**src/rtl/tl_a_arbiter_pkg.sv**
```systemverilog
// Shared TileLink field widths, opcodes, arbiter state encodings and the A-channel slice record.
package tl_a_arbiter_pkg;

  localparam int TL_SIZE_BITS   = 3;
  localparam int TL_SOURCE_BITS = 4;
  localparam int TL_SINK_BITS   = 2;
  localparam int TL_ADDR_BITS   = 32;
  localparam int TL_DATA_BYTES  = 4;
  localparam int TL_DATA_BITS   = TL_DATA_BYTES * 8;

  localparam logic [2:0] TL_A_PUTFULL    = 3'd0;
  localparam logic [2:0] TL_A_PUTPARTIAL = 3'd1;
  localparam logic [2:0] TL_A_GET        = 3'd4;

  localparam logic [3:0] TL_D_ACCESSACK     = 4'd0;
  localparam logic [3:0] TL_D_ACCESSACKDATA = 4'd1;

  typedef enum logic [1:0] {
    TL_ARB_S_IDLE = 2'd0,
    TL_ARB_S_FWD  = 2'd1,
    TL_ARB_S_RESP = 2'd2,
    TL_ARB_S_DENY = 2'd3
  } tl_arb_state_e;

  typedef struct packed {
    logic [2:0]                opcode;
    logic [2:0]                param;
    logic [TL_SIZE_BITS-1:0]   size;
    logic [TL_SOURCE_BITS-1:0] source;
    logic [TL_ADDR_BITS-1:0]   address;
    logic [TL_DATA_BYTES-1:0]  mask;
    logic [TL_DATA_BITS-1:0]   data;
  } tl_a_t;

  // The slave only implements plain reads and writes; everything else is denied locally.
  function automatic logic tl_a_supported(input logic [2:0] op);
    return (op == TL_A_GET) || (op == TL_A_PUTFULL) || (op == TL_A_PUTPARTIAL);
  endfunction

endpackage

```
**src/rtl/tl_rr_pick.sv**
```systemverilog
// Combinational round-robin picker: first set request at or after ptr, wrapping modulo N.
module tl_rr_pick #(
  parameter int N     = 2,
  parameter int IDX_W = 1
) (
  input  logic [N-1:0]     req,
  input  logic [IDX_W-1:0] ptr,
  output logic             any,
  output logic [IDX_W-1:0] idx
);

  localparam logic [IDX_W:0] N_W = (IDX_W+1)'(N);

  logic [N-1:0]   rot;
  logic [IDX_W:0] off;
  logic [IDX_W:0] sum;

  // Rotate so bit 0 is the requester at ptr, then take the lowest set bit.
  assign rot = N'({req, req} >> ptr);

  always_comb begin
    off = '0;
    for (int k = N - 1; k >= 0; k--) begin
      if (rot[k]) off = (IDX_W+1)'(k);
    end
  end

  assign sum = off + {1'b0, ptr};
  assign idx = (sum >= N_W) ? IDX_W'(sum - N_W) : IDX_W'(sum);
  assign any = |req;

endmodule

```
**src/rtl/tl_a_arbiter.sv**
```systemverilog
// Round-robin arbiter sharing one single-outstanding TileLink slave among N masters; grant held A-accept to D-handshake.
// Unsupported A opcodes are answered locally with a denied AccessAck.
module tl_a_arbiter
  import tl_a_arbiter_pkg::*;
#(
  parameter int N_MASTERS = 2,
  parameter int IDX_W     = (N_MASTERS > 2) ? $clog2(N_MASTERS) : 1
) (
  input  logic                                clk,
  input  logic                                rst,
  input  logic [N_MASTERS-1:0]                m_a_valid,
  output logic [N_MASTERS-1:0]                m_a_ready,
  input  logic [N_MASTERS*3-1:0]              m_a_opcode,
  input  logic [N_MASTERS*3-1:0]              m_a_param,
  input  logic [N_MASTERS*TL_SIZE_BITS-1:0]   m_a_size,
  input  logic [N_MASTERS*TL_SOURCE_BITS-1:0] m_a_source,
  input  logic [N_MASTERS*TL_ADDR_BITS-1:0]   m_a_address,
  input  logic [N_MASTERS*TL_DATA_BYTES-1:0]  m_a_mask,
  input  logic [N_MASTERS*TL_DATA_BITS-1:0]   m_a_data,
  output logic [N_MASTERS-1:0]                m_d_valid,
  input  logic [N_MASTERS-1:0]                m_d_ready,
  output logic [3:0]                          m_d_opcode,
  output logic [1:0]                          m_d_param,
  output logic [TL_SIZE_BITS-1:0]             m_d_size,
  output logic [TL_SOURCE_BITS-1:0]           m_d_source,
  output logic [TL_SINK_BITS-1:0]             m_d_sink,
  output logic                                m_d_denied,
  output logic [TL_DATA_BITS-1:0]             m_d_data,
  output logic                                s_a_valid,
  input  logic                                s_a_ready,
  output logic [2:0]                          s_a_opcode,
  output logic [2:0]                          s_a_param,
  output logic [TL_SIZE_BITS-1:0]             s_a_size,
  output logic [TL_SOURCE_BITS-1:0]           s_a_source,
  output logic [TL_ADDR_BITS-1:0]             s_a_address,
  output logic [TL_DATA_BYTES-1:0]            s_a_mask,
  output logic [TL_DATA_BITS-1:0]             s_a_data,
  input  logic                                s_d_valid,
  output logic                                s_d_ready,
  input  logic [3:0]                          s_d_opcode,
  input  logic [1:0]                          s_d_param,
  input  logic [TL_SIZE_BITS-1:0]             s_d_size,
  input  logic [TL_SOURCE_BITS-1:0]           s_d_source,
  input  logic [TL_SINK_BITS-1:0]             s_d_sink,
  input  logic                                s_d_denied,
  input  logic [TL_DATA_BITS-1:0]             s_d_data,
  output logic                                busy,
  output logic [IDX_W-1:0]                    grant_idx
);

  localparam logic [IDX_W-1:0] LAST_IDX = IDX_W'(N_MASTERS - 1);

  tl_arb_state_e             state, state_nxt;
  logic [IDX_W-1:0]          rr_ptr, rr_ptr_nxt, grant_nxt, pick_idx, rr_adv;
  logic                      pick_any;
  logic [TL_SOURCE_BITS-1:0] deny_source, deny_source_nxt;
  logic [TL_SIZE_BITS-1:0]   deny_size, deny_size_nxt;
  tl_a_t                     a_slice [N_MASTERS];
  tl_a_t                     a_sel;
  logic                      sel_legal;
  logic                      owner_d_ready;

  for (genvar i = 0; i < N_MASTERS; i++) begin : g_unpack
    assign a_slice[i] = {m_a_opcode[3*i +: 3], m_a_param[3*i +: 3],
                         m_a_size[TL_SIZE_BITS*i +: TL_SIZE_BITS],
                         m_a_source[TL_SOURCE_BITS*i +: TL_SOURCE_BITS],
                         m_a_address[TL_ADDR_BITS*i +: TL_ADDR_BITS],
                         m_a_mask[TL_DATA_BYTES*i +: TL_DATA_BYTES],
                         m_a_data[TL_DATA_BITS*i +: TL_DATA_BITS]};
  end

  tl_rr_pick #(.N(N_MASTERS), .IDX_W(IDX_W)) u_pick (
    .req (m_a_valid),
    .ptr (rr_ptr),
    .any (pick_any),
    .idx (pick_idx)
  );

  assign a_sel         = a_slice[grant_idx];
  assign sel_legal     = tl_a_supported(a_sel.opcode);
  assign owner_d_ready = m_d_ready[grant_idx];
  assign rr_adv        = (grant_idx == LAST_IDX) ? '0 : grant_idx + 1'b1;
  assign busy          = (state != TL_ARB_S_IDLE);

  always_ff @(posedge clk) begin
    if (rst) begin
      state       <= TL_ARB_S_IDLE;
      rr_ptr      <= '0;
      grant_idx   <= '0;
      deny_source <= '0;
      deny_size   <= '0;
    end else begin
      state       <= state_nxt;
      rr_ptr      <= rr_ptr_nxt;
      grant_idx   <= grant_nxt;
      deny_source <= deny_source_nxt;
      deny_size   <= deny_size_nxt;
    end
  end

  always_comb begin
    state_nxt       = state;
    rr_ptr_nxt      = rr_ptr;
    grant_nxt       = grant_idx;
    deny_source_nxt = deny_source;
    deny_size_nxt   = deny_size;
    m_a_ready       = '0;
    m_d_valid       = '0;
    m_d_opcode      = '0;
    m_d_param       = '0;
    m_d_size        = '0;
    m_d_source      = '0;
    m_d_sink        = '0;
    m_d_denied      = 1'b0;
    m_d_data        = '0;
    s_a_valid       = 1'b0;
    s_a_opcode      = '0;
    s_a_param       = '0;
    s_a_size        = '0;
    s_a_source      = '0;
    s_a_address     = '0;
    s_a_mask        = '0;
    s_a_data        = '0;
    s_d_ready       = 1'b0;
    unique case (state)
      TL_ARB_S_IDLE: begin
        if (pick_any) begin
          grant_nxt = pick_idx;
          state_nxt = TL_ARB_S_FWD;
        end
      end
      TL_ARB_S_FWD: begin
        if (sel_legal) begin
          s_a_valid            = 1'b1;
          s_a_opcode           = a_sel.opcode;
          s_a_param            = a_sel.param;
          s_a_size             = a_sel.size;
          s_a_source           = a_sel.source;
          s_a_address          = a_sel.address;
          s_a_mask             = a_sel.mask;
          s_a_data             = a_sel.data;
          m_a_ready[grant_idx] = s_a_ready;
          if (s_a_ready) begin
            rr_ptr_nxt = rr_adv;
            state_nxt  = TL_ARB_S_RESP;
          end
        end else begin
          // Swallow the request in one cycle and remember what the denial must echo.
          m_a_ready[grant_idx] = 1'b1;
          deny_source_nxt      = a_sel.source;
          deny_size_nxt        = a_sel.size;
          rr_ptr_nxt           = rr_adv;
          state_nxt            = TL_ARB_S_DENY;
        end
      end
      TL_ARB_S_RESP: begin
        m_d_valid[grant_idx] = s_d_valid;
        s_d_ready            = owner_d_ready;
        m_d_opcode           = s_d_opcode;
        m_d_param            = s_d_param;
        m_d_size             = s_d_size;
        m_d_source           = s_d_source;
        m_d_sink             = s_d_sink;
        m_d_denied           = s_d_denied;
        m_d_data             = s_d_data;
        if (s_d_valid && owner_d_ready) state_nxt = TL_ARB_S_IDLE;
      end
      TL_ARB_S_DENY: begin
        m_d_valid[grant_idx] = 1'b1;
        m_d_opcode           = TL_D_ACCESSACK;
        m_d_denied           = 1'b1;
        m_d_source           = deny_source;
        m_d_size             = deny_size;
        if (owner_d_ready) state_nxt = TL_ARB_S_IDLE;
      end
      default: state_nxt = TL_ARB_S_IDLE;
    endcase
  end

endmodule

```
**config.mk**
```make
export PLATFORM = asap7
export DESIGN_NAME = tl_a_arbiter
export DESIGN_NICKNAME = d
export VERILOG_FILES = /design/src/rtl/tl_a_arbiter_pkg.sv /design/src/rtl/tl_rr_pick.sv /design/src/rtl/tl_a_arbiter.sv
export SDC_FILE = /design/constraint.sdc
export NUM_CORES = 1
export LEC_CHECK = 0
export BUFFER_PORTS_ARGS = -buffer_cell BUFx2_ASAP7_75t_R
export CAP_MARGIN = 20
export CELL_PAD_IN_SITES_DETAIL_PLACEMENT = 0
export CELL_PAD_IN_SITES_GLOBAL_PLACEMENT = 1
export CORE_MARGIN = 1
export CORE_UTILIZATION = 22
export CORNER = TC
export CTS_CLUSTER_DIAMETER = 50
export DETAILED_ROUTE_END_ITERATION = 6
export GPL_TIMING_DRIVEN = 0
export PLACE_DENSITY = 0.83
export SETUP_SLACK_MARGIN = 15.0
export SYNTH_ARGS = -nofsm -noshare
export SYNTH_HDL_FRONTEND = slang
export SYNTH_SLANG_ARGS = --single-unit
```
**constraint.sdc**
```tcl
# times in ps, capacitances in fF
create_clock -name clk -period 428 [get_ports clk]
set_input_delay 128.4 -clock clk [delete_from_list [all_inputs] [get_ports clk]]
set_output_delay 128.4 -clock clk [all_outputs]
set_load 1 [all_outputs]
```
# Yosys cells after proc, flatten, opt, wreduce, memory -nomap -nowiden
# Cells that the tools add are included.
word_totals:
  latchBits: 0
  ramBits: 0
  regBits: 11
  out_inout_bits: 137
  romBits: 0
  memories: 0
op_classes:
  n_mux: 46
  div_mod_pow: 0
  addsub: 3
  magnitude_cmp: 4
  multipliers: 0
  n_reduce_logical: 12
  bitwise_logic: 4
  n_eq_ne: 10
  n_shift: 1
ops:
  columns: ["op", "n"]
  rows:
  - ["$mux 81", 3]
  - ["$mux 32", 5]
  - ["$mux 4", 5]
  - ["$mux 2", 9]
  - ["$mux 3", 6]
  - ["$mux 1", 12]
  - ["$ne 2x2->1 const B", 4]
  - ["$pmux 2 s4", 1]
  - ["$pmux 4 s2", 1]
  - ["$pmux 3 s2", 1]
  - ["$reduce_and 2->1", 3]
  - ["$and 2x2->2", 2]
  - ["$eq 2x2->1 const B", 2]
  - ["$ge 2x2->1 const B", 2]
  - ["$pmux 2 s2", 1]
  - ["$reduce_and 4->1", 1]
  - ["$shr 4x1->2", 1]
  - ["$eq 3x1->1 const B", 1]
  - ["$eq 3x3->1 const B", 1]
  - ["$logic_not 3->1", 1]
  - ["$ne 3x3->1 const B", 1]
  - ["$add 1x1->2", 1]
  - ["$eq 2x1->1 const B", 1]
  - ["$logic_and 1x1->1", 2]
  - ["12 further kinds", 13]

# Logic depth before layout (Yosys ltp)
# Gate-level depths: netlist of run 1.
depth:
  depth_word: 9
  ltp_mapped: 6
  ltp_nobuf: 4

# Cells and area by module
# From an unflattened synthesis of run 1, not the netlist that was laid out.
hier_totals:
  cells_unflattened: 407
  area_unflattened_um2: 38.156
by_module_without_submodules:
  columns: ["module", "instances", "area_each_um2", "cells_per_inst"]
  rows:
  - ["tl_a_arbiter", 1, 37.850, 404]
  - ["tl_rr_pick", 1, 0.306, 3]

# Worst setup path before layout of run 1
# Ideal clock, no wire load.
synth_path:
  path_type: "input to output"
  start: "input m_a_opcode[0]"
  end: "output s_a_address[0]"
  stages: 6
  path_slack_ps: 37.5
  path_buffers: 2
  t_arrival_ps: 262.1
  path_cell_list: "NAND2x1 > AO32x1 > AND3x1 > BUFx6f > BUFx3 > AND2x2"
synth_via:
  elab_chain_cells: 8
  elab_cells_between_ends: 10
  cone_classes: "eq/ne (2); mux (5); reduce/logical (3)"
synth_rtl:
  columns: ["element", "line_no", "rtl"]
  rows:
  - ["start: declaration", "tl_a_arbiter.sv:13", "input logic [N_MASTERS*3-1:0] m_a_opcode,"]
  - ["$mux 81 (not written as such) (*) (3 in a row)", "tl_a_arbiter.sv:79", "assign a_sel = a_slice[grant_idx];"]
  - ["$eq 3x3->1 / $logic_not 3->1 (equally long branches)", "tl_a_arbiter_pkg.sv:37", "return (op == TL_A_GET) || (op == TL_A_PUTFULL) || (op == TL_A_PUTPARTIAL);"]
  - ["$logic_or 1x1->1", "tl_a_arbiter_pkg.sv:37", null]
  - ["$logic_or 1x1->1 (*)", "tl_a_arbiter_pkg.sv:37", null]
  - ["$mux 32 (*)", "tl_a_arbiter.sv:133", "if (sel_legal) begin"]
  - ["$mux 32 (*)", "tl_a_arbiter.sv:125", "unique case (state)"]
  - ["end: declaration", "tl_a_arbiter.sv:35", "output logic [TL_ADDR_BITS-1:0] s_a_address,"]
# Mark *: on every way between the ends. The rest lies on a longest branch, timed or not. The select of a mux whose other input is x is not followed.

# Worst setup path in the final report of run 1
layout_path:
  start: "input m_a_opcode[4]"
  end: "output s_a_data[12]"
layout_via:
  elab_chain_cells: 8
  elab_cells_between_ends: 10
  cone_classes: "eq/ne (2); mux (5); reduce/logical (3)"
layout_rtl:
  columns: ["element", "line_no", "rtl"]
  rows:
  - ["$mux 81 (not written as such) (*) (3 in a row)", "tl_a_arbiter.sv:79", null]
  - ["$eq 3x3->1 / $logic_not 3->1 (equally long branches)", "tl_a_arbiter_pkg.sv:37", null]
  - ["$logic_or 1x1->1", "tl_a_arbiter_pkg.sv:37", null]
  - ["$logic_or 1x1->1 (*)", "tl_a_arbiter_pkg.sv:37", null]
  - ["$mux 32 (*)", "tl_a_arbiter.sv:133", null]
  - ["$mux 32 (*)", "tl_a_arbiter.sv:125", null]
  - ["end: declaration", "tl_a_arbiter.sv:37", "output logic [TL_DATA_BITS-1:0] s_a_data,"]
# Marks and branches as above.

==> results of run 1 <==
[registers in the layout, summed over array words and instances, names as in the netlist]
name and flops:
deny_source 4, state 2, rr_ptr 1, grant_idx 1
deny_size 3
[layer usage]
metal	global-route usage [%]	up-vias
M3	15.30	420
M5	4.674	0
M2	16.69	2200
M7	0	-
M6	0	0
M1	-	2054
M4	5.603	159
[metrics by stage]
| stage | instance area [sq um] | hold WS, ps |
|---|---|---|
| after floorplan | 37.47 | 58.07 |
| after global placement | 66.00 | 60.93 |
| after detailed placement | 66.00 | 61.98 |
| after CTS | 69.49 | 62.81 |
| after global routing | 69.85 | 65.01 |
| final | 69.85 | 62.53 |
[power by group through the flow]
stage                     combinational [mW]  clock [mW]  sequential, mW
after floorplan                        0.121           0          0.0404
final                                  0.206      0.0248          0.0400
after CTS                              0.207      0.0251          0.0401
after detailed placement               0.193           0          0.0408
after global placement                 0.193           0          0.0407
after global routing                   0.217      0.0262          0.0403
[synth_stat cells]
cell        n
AND2x2    162
OR2x2       1
OA21x2      3
INVx3       1
AO21x1     84
AND3x1     45
AOI211x1    3
TIELOx1     1
DFFHQNx1   11
BUFx2      30
NAND2x1    10
OR3x1       7
BUFx3       7
NAND2x2     1
AOI21x1     2
OA211x2    14
BUFx6f      3
INVx1      13
AO32x1      1
NOR2x1      4
[what timing repair did]
action / CTS / global route
setup buffers: 4 / 0
gates cloned: 2 / 0
pin swaps: 2 / 3
endpoints found under the setup margin: 82 / 84
resized for setup: 66 / 10
[path summary, 6_finish.rpt]
kind / endpoint / slack [ps] / cells past startpoint
worst max register to register: deny_source[3] / 176 / 6
worst max-delay path: s_a_data[12] / -11 / 8
worst min-delay path: rr_ptr / 63 / 1
worst min register to register: rr_ptr / 63 / 1
[layout make-up]
class | count | share of cell area [%]
inverter | 14 | 0.9184
multi-input combinational | 337 | 44.54
tie | 1 | 0.06262
timing repair buffer | 359 | 39.62
buffer | 39 | 5.698
tap | 96 | 4.008
clock buffer | 4 | 0.5427
sequential | 11 | 4.613
[logic make-up after synthesis]
kind of cell / synth area share (%)
simple gates: 53.85
compound gates: 27.12
buf+inv: 10.35
flops: 8.560
other cells: 0.1167
==> flow_summary.toml, run 1 <==
[status]
outcome = "complete, but fails checks"
failed_checks = "negative setup slack"

[clock_tree]
cts_hold_buffers = 0
clk_latency_ps = 47
cts_tree = "done"
path_clk_slew_ps = 15
cts.sinks = 11
htree_levels = 1
cts_root_buf = "BUFx4"
cts_made_buffers = 3
clockBufferDepth = 2

[worst_setup_path]
end_kind = "output port"
startpoint_type = "primary input"
worstPathMaxFanout = 10
timing.rr.start = "grant_idx"
cp.arrival_ps = 311
critical_path_class = "in -> out"
critical-path-max-stage-delay_ps = 38
path_delay_family = "buffers and inverters"
worstSetupStartpoint = "m_a_opcode[4]"
critPathRequiredTime_ps = 300
path_buf_inv = 4
crit_chain = "BUFx12f > NOR2x2 > AO32x1 > AND3x4 > BUFx12f > BUFx6f > AND2x2 > BUFx2"
path_common_cell = "BUFx12f"
slowest_stage = "AO32x1"

[cells_and_area]
final_util_pct = 41.42
antenna_cells = 0
final_common_cell = "BUFx2"
multi_input_area_sq_um = 31.11
num-fill-cells = 954
regArea_sq_um = 3.222
layout.cells.non_filler = 861
syn_to_final_growth_pct = 86.42
nets = 984
final_cell_mix = "366 x BUFx2, 152 x AND2x2, 83 x AO21x1"
post_route_cells_drive_above_1_share_pct = 76.86

[min_path]
hp-class = "reg -> reg"
hold_start = "rr_ptr"

[floorplanning]
die_w_microns = 15.05
row_count = 48
io_pins = 355
die_h_microns = 15.05
start_util_pct = 22.22
dieArea_sq_um = 226.5
coreArea_sq_um = 168.7

[sta]
period_share_pct = 102.6
timing.fmax_ghz = 2.277
setup-tns-final_ps = -645.2
finalSetupViolCount = 79
worst_pin_slew_ps = 59.35
drv_slew = 0
worst_slack_ps = -11.12
min_period_ps = 439.1
fin_worst_skew_ps = 1.200
relSlewSlack_pct = 81.45
rsz0062_at_grt = "yes"
hold_viol_final = 0

[power]
power_frac_seq_pct = 14.8
switching_power_mw = 0.09475
swShare_pct = 34.98
ir_drop_uv = 987.5
powerDensity_mw_per_mm2 = 3877
clock_power_share_pct = 9.2
internal-power_mw = 0.1760
p_comb_share_pct = 76.1
p_leak_nw = 77.39
total_power_mw = 0.2709

[logic_synthesis]
ys_ff_latch = 11
synth_area_leader_cell = "AND2x2"
syn_avg_cell_area_sq_um = 0.09298
synth_top_area_share_pct = 37.82
yosysWarnings = 1
syn-cell-area_sq_um = 37.47
synthCells = 403
synth_cell_types = 20
syn-num-nets = 621
synth_area_leaders = "AND2x2 38%, AO21x1 20%, AND3x1 11%, DFFHQNx1 8.6%, BUFx2 5.8%"
ys_seq_area_share_pct = 8.560

[routing]
dr_wl_m4_microns = 284
drc = 0
wl_per_cell_microns = 1.940
ant_nets = 0
routed_wl_microns = 1670
top_layer = "M5"
vias = 4833
route.m3.wl_microns = 653
vias_per_cell = 5.613
drt-m2-wl_microns = 565
dr.pass1.iters = 3
drt_iter0_drc = 45

[place]
dpl.hpwl_microns = 1457
dp.cells = 852
io_buffers = 353
pre_cts_ws_ps = -24.73
gp_congestion = 0.5670

[grt]
grt_pass1_wl_microns = 2502
grt_pass1_vias = 4931
grt_max_degree = 11
grt_usage_pct = 8.540
grt_overflow_total = 0

[run]
max_cap_violations = 0
(Power assumes the default switching activity.)
==> run 2: changes to the inputs <==
- ABC_AREA: unset -> 1
- CORE_MARGIN: 1 -> 2
- CORE_UTILIZATION: 22 -> 24
- PLACE_DENSITY: 0.83 -> 0.84
==> flow_summary.toml, run 2 <==
[status]
outcome = "finished, final reports clean"

[worst_setup_path]
slowest_stage = "AND3x2"
cp.arrival_ps = 295
startpoint_type = "primary input"
critical-path-max-stage-delay_ps = 29
worstPathMaxFanout = 10
end_kind = "output port"
crit_chain = "BUFx2 > NAND2x2 > NAND2x1 > AOI21x1 > BUFx6f > BUFx6f > AND3x2 > BUFx2"
critical_path_class = "in -> out"
critPathRequiredTime_ps = 300

[logic_synthesis]
syn-cell-area_sq_um = 41.63
ys_seq_area_share_pct = 7.706
synth_top_area_share_pct = 19.12
syn-num-nets = 646
synth_area_leader_cell = "AND3x2"
async_flop_share_pct = 0
ys_top_cells_by_count = "89 x AND2x2, 80 x AO21x1, 78 x AND3x2"
yosysWarnings = 1
synth_ff_type = "DFFHQNx1"
synthCells = 428
ys_ff_latch = 11
synth.most_common_cell = "AND2x2"
synth_area_leaders = "AND3x2 19%, AND2x2 19%, AO21x1 17%, AND3x1 9.0%, DFFHQNx1 7.7%"
synth_cell_types = 23
syn_avg_cell_area_sq_um = 0.09726

[sta]
setup-tns-final_ps = 0
min_period_ps = 423.1
fin_hold_ws_ps = 69.15
period_share_pct = 98.84
timing.fmax_ghz = 2.364
finalSetupViolCount = 0
hold_viol_final = 0
rsz0062_at_grt = "yes"
relSlewSlack_pct = 62.66
worst_pin_slew_ps = 119.5
drv_slew = 0
fin_worst_skew_ps = 1.191

[place]
io_buffers = 353
dp.cells = 877
dpl.hpwl_microns = 1909
gp_congestion = 0.5869
place_area_sq_um = 70.16

[cells_and_area]
antenna_cells = 0
syn_to_final_growth_pct = 79.47
largestRegisters = "deny_source x4, deny_size x3, state x2"
final_common_cell = "BUFx2"
layout.cells.non_filler = 890
top_register = "deny_source"
nets = 1013
final_area_sq_um = 74.71
final_cell_mix = "331 x BUFx2, 89 x AND2x2, 80 x AO21x1"
largest_reg_flops = 4
post_route_cells_drive_above_1_share_pct = 75.31

[routing]
ant_nets = 0
route.m3.wl_microns = 768
vias = 5298
dr_wl_m4_microns = 466
vias_per_cell = 5.953
drt-m2-wl_microns = 678
drt_iter0_drc = 65
drc = 0
wl_per_cell_microns = 2.446
routed_wl_microns = 2177
dr.pass1.iters = 4

[floorplanning]
start_util_pct = 24.58
coreArea_sq_um = 169.4
dieArea_sq_um = 294.8
row_count = 48
io_pins = 355
die_w_microns = 17.17
die_h_microns = 17.17

[power]
powerDensity_mw_per_mm2 = 4421
p_leak_nw = 79.92
total_power_mw = 0.3303
ir_drop_uv = 1075

[clock_tree]
cts_root_buf = "BUFx4"
cts.sinks = 11
clockBufferDepth = 2
path_clk_slew_ps = 15
cts_tree = "done"
htree_levels = 1
cts_made_buffers = 3
cts_hold_buffers = 0
clk_latency_ps = 47

[grt]
grt_pass1_vias = 5243
grt_usage_pct = 8.366
grt_pass1_wl_microns = 3126
grt_max_degree = 11
grt_overflow_total = 0

[min_path]
hp-class = "reg -> reg"

[run]
max_cap_violations = 0
-- run 2: final cells by class --
cell class | instances | area, sq um
plain buffers | 47 | 5.293
clock buffers | 4 | 0.3791
fillers | 939 | 94.65
inverters | 21 | 1.035
multi-input cells | 348 | 34.03
flip-flops and latches | 11 | 3.208
well taps | 96 | 2.799
tie cells | 1 | 0.04374
repair buffers | 362 | 27.92
-- run 2: path summary, 6_finish.rpt --
kind / start / endpoint / slack (ps) / cells past startpoint
worst max-delay path: m_a_opcode[3] / s_a_mask[2] / 5 / 8
worst min register to register: rr_ptr / rr_ptr / 69 / 3
worst min-delay path: rr_ptr / rr_ptr / 69 / 3
worst max register to register: grant_idx / deny_source[1] / 155 / 11
-- run 2: report_power, final --
| group | switching [mW] | internal (mW) |
|---|---|---|
| combinational | 0.116 | 0.150 |
| clock | 0.00983 | 0.0148 |
| sequential | 0.00194 | 0.0373 |
-- run 2: cells by family (layout without fill, tap and decap cells) --
logic type	Yosys count	in the layout	share of synthesized area [%]
buffers and inverters	68	434	12.68
other	1	1	0.1051
AOI/OAI and AO/OA	106	106	24.24
DFF	11	11	7.706
and+or+nand+nor	242	242	55.27
-- run 2: routing by layer --
metal | up-vias | GRT usage, %
M1 | 2182 | -
M2 | 2456 | 14.76
M3 | 472 | 12.75
M4 | 186 | 8.743
M5 | 2 | 5.963
M6 | 0 | 0
M7 | - | 0
-- run 2: worst max-delay path: cells and delay by family --
kind	cells	cell delay [ps]
compound gates	1	21
buf+inv	4	88
simple gates	3	54
-- run 2: through the flow --
stage | utilization (%) | setup slack, ps
floorplan | - | 27.57
global placement | 41.43 | -39.63
detailed placement | 41.43 | -38.39
CTS | 42.83 | 7.259
global route | 44.11 | -4.515
finish | 44.11 | 4.949
-- run 2: timing repair --
action,CTS,global route
setup buffers,6,2
pin swaps,2,1
setup endpoints to repair,82,81
gates cloned,1,0
resized for setup,44,55
==> run 3: changes to the inputs <==
- ABC_AREA: 1 -> unset
- CORE_ASPECT_RATIO: unset -> 0.8
- CORE_UTILIZATION: 24 -> 22
- PLACE_DENSITY: 0.84 -> 0.83
==> flow_summary.toml, run 3 (synthesis results as in run 1) <==
[sta]
worst_slack_ps = -12.91
period_share_pct = 103.0
drv_slew = 0
timing.fmax_ghz = 2.268
finalSetupViolCount = 80
min_period_ps = 440.9
fin_hold_ws_ps = 60.32
rsz0062_at_grt = "yes"
worst_pin_slew_ps = 60.00
relSlewSlack_pct = 81.25
hold_viol_final = 0
fin_worst_skew_ps = 1.756

[grt]
grt_overflow_total = 0
grt_pass1_vias = 4990
grt_max_degree = 11
grt_usage_pct = 8.283
grt_pass1_wl_microns = 3028

[power]
ir_drop_uv = 1331
p_comb_share_pct = 79.1
p_leak_nw = 103.3
internal-power_mw = 0.2049
swShare_pct = 34.67
power_frac_seq_pct = 12.7
switching_power_mw = 0.1088
total_power_mw = 0.3138
powerDensity_mw_per_mm2 = 3972
clock_power_share_pct = 8.2

[worst_setup_path]
timing.rr.start = "grant_idx"
critPathRequiredTime_ps = 300
cp.arrival_ps = 313
worstSetupStartpoint = "m_a_opcode[2]"
startpoint_type = "primary input"
worstPathMaxFanout = 5
end_kind = "output port"
r2r_slack_ps = 175
critical_path_class = "in -> out"

[clock_tree]
cts_hold_buffers = 0
clk_latency_ps = 49
clockBufferDepth = 2
cts_made_buffers = 3
cts.sinks = 11
htree_levels = 1
path_clk_slew_ps = 17
cts_root_buf = "BUFx4"
cts_tree = "done"

[cells_and_area]
final_cell_mix = "293 x BUFx2, 105 x AND2x2, 83 x AO21x1"
top_register = "deny_source"
antenna_cells = 0
layout.cells.non_filler = 858
final_area_sq_um = 79.01
final_common_cell = "BUFx2"
largest_reg_flops = 4
syn_to_final_growth_pct = 110.9
largestRegisters = "deny_source x4, deny_size x3, state x2"
nets = 993
post_route_cells_drive_above_1_share_pct = 77.39

[place]
place_area_sq_um = 65.65
io_buffers = 353
dpl.hpwl_microns = 1859
gp_congestion = 0.5879
dp.cells = 840

[routing]
ant_nets = 0
drc = 0
vias = 5167
routed_wl_microns = 2202
vias_per_cell = 6.022
dr.pass1.iters = 3
drt_iter0_drc = 77
wl_per_cell_microns = 2.566

[min_path]
hp-class = "reg -> reg"
hold_start = "rr_ptr"

[floorplanning]
row_count = 42
io_pins = 355
dieArea_sq_um = 291.4
die_h_microns = 15.67
die_w_microns = 18.59
coreArea_sq_um = 164.7
start_util_pct = 22.75

[status]
outcome = "complete, but fails checks"
failed_checks = "negative setup slack"

[run]
max_cap_violations = 0
run 3: changes by cell type in the layout (fill, tap and decap cells not counted), moves of 8 or more:
cell and delta:
AND2x4 +57, NOR2x1 -11, OA211x2 +13, AND3x2 -70, OAI21x1 -12, BUFx6f +43, BUFx2 -38, AND2x2 +16
BUFx3 -13, BUFx12f +15, BUFx4f -8, AND3x4 -9
run 3: final cells by class:
cell class	count	area, sq um
fillers	877	85.72
multi-input cells	337	33.91
clock buffers	4	0.3791
repair buffers	368	33.75
tie cells	1	0.04374
inverters	14	0.6561
plain buffers	39	4.593
flip-flops and latches	11	3.222
well taps	84	2.449
run 3: what timing repair did:
| item | CTS | global route |
|---|---|---|
| pin swaps | 3 | 8 |
| setup buffers | 5 | 2 |
| setup endpoints to repair | 82 | 83 |
| gates resized for setup | 114 | 166 |
| cloned | 4 | 5 |
run 3: per-layer routing:
layer / routed length, microns / GRT usage [%]
M2: 756 / 15.58
M3: 796 / 13.02
M4: 370 / 7.159
M5: 279 / 5.855
M6: 0 / 0
M7: 0 / 0
run 3: path summary, 6_finish.rpt:
kind / cells past startpoint / end
hold reg to reg: 1 / rr_ptr
setup / recovery: 8 / s_a_data[9]
hold / removal: 1 / rr_ptr
setup reg to reg: 7 / state[0]
run 3: power groups by stage:
stage / clock (mW) / combinational, mW / sequential, mW
2_1_floorplan: 0 / 0.121 / 0.0404
3_3_place_gp: 0 / 0.194 / 0.0409
3_5_place_dp: 0 / 0.194 / 0.0409
4_1_cts: 0.0258 / 0.217 / 0.0401
5_1_grt: 0.0273 / 0.259 / 0.0403
6_report: 0.0258 / 0.248 / 0.0400
run 3: worst max-delay path, cell delays in order:
cell,delay (ps)
BUFx6f,13
NAND2x2,7
AO32x1,36
AND3x4,38
BUFx12f,23
BUFx12f,21
AND2x2,20
BUFx3,18
run 3: stage by stage:
step	util, %	worst slack, ps	TNS (ps)
2_1_floorplan	-	37.54	0
3_3_place_gp	39.86	-25.63	-1519
3_5_place_dp	39.86	-25.02	-1484
4_1_cts	43.04	-11.19	-637.1
5_1_grt	47.96	-19.67	-1254
6_report	47.96	-12.91	-711.2
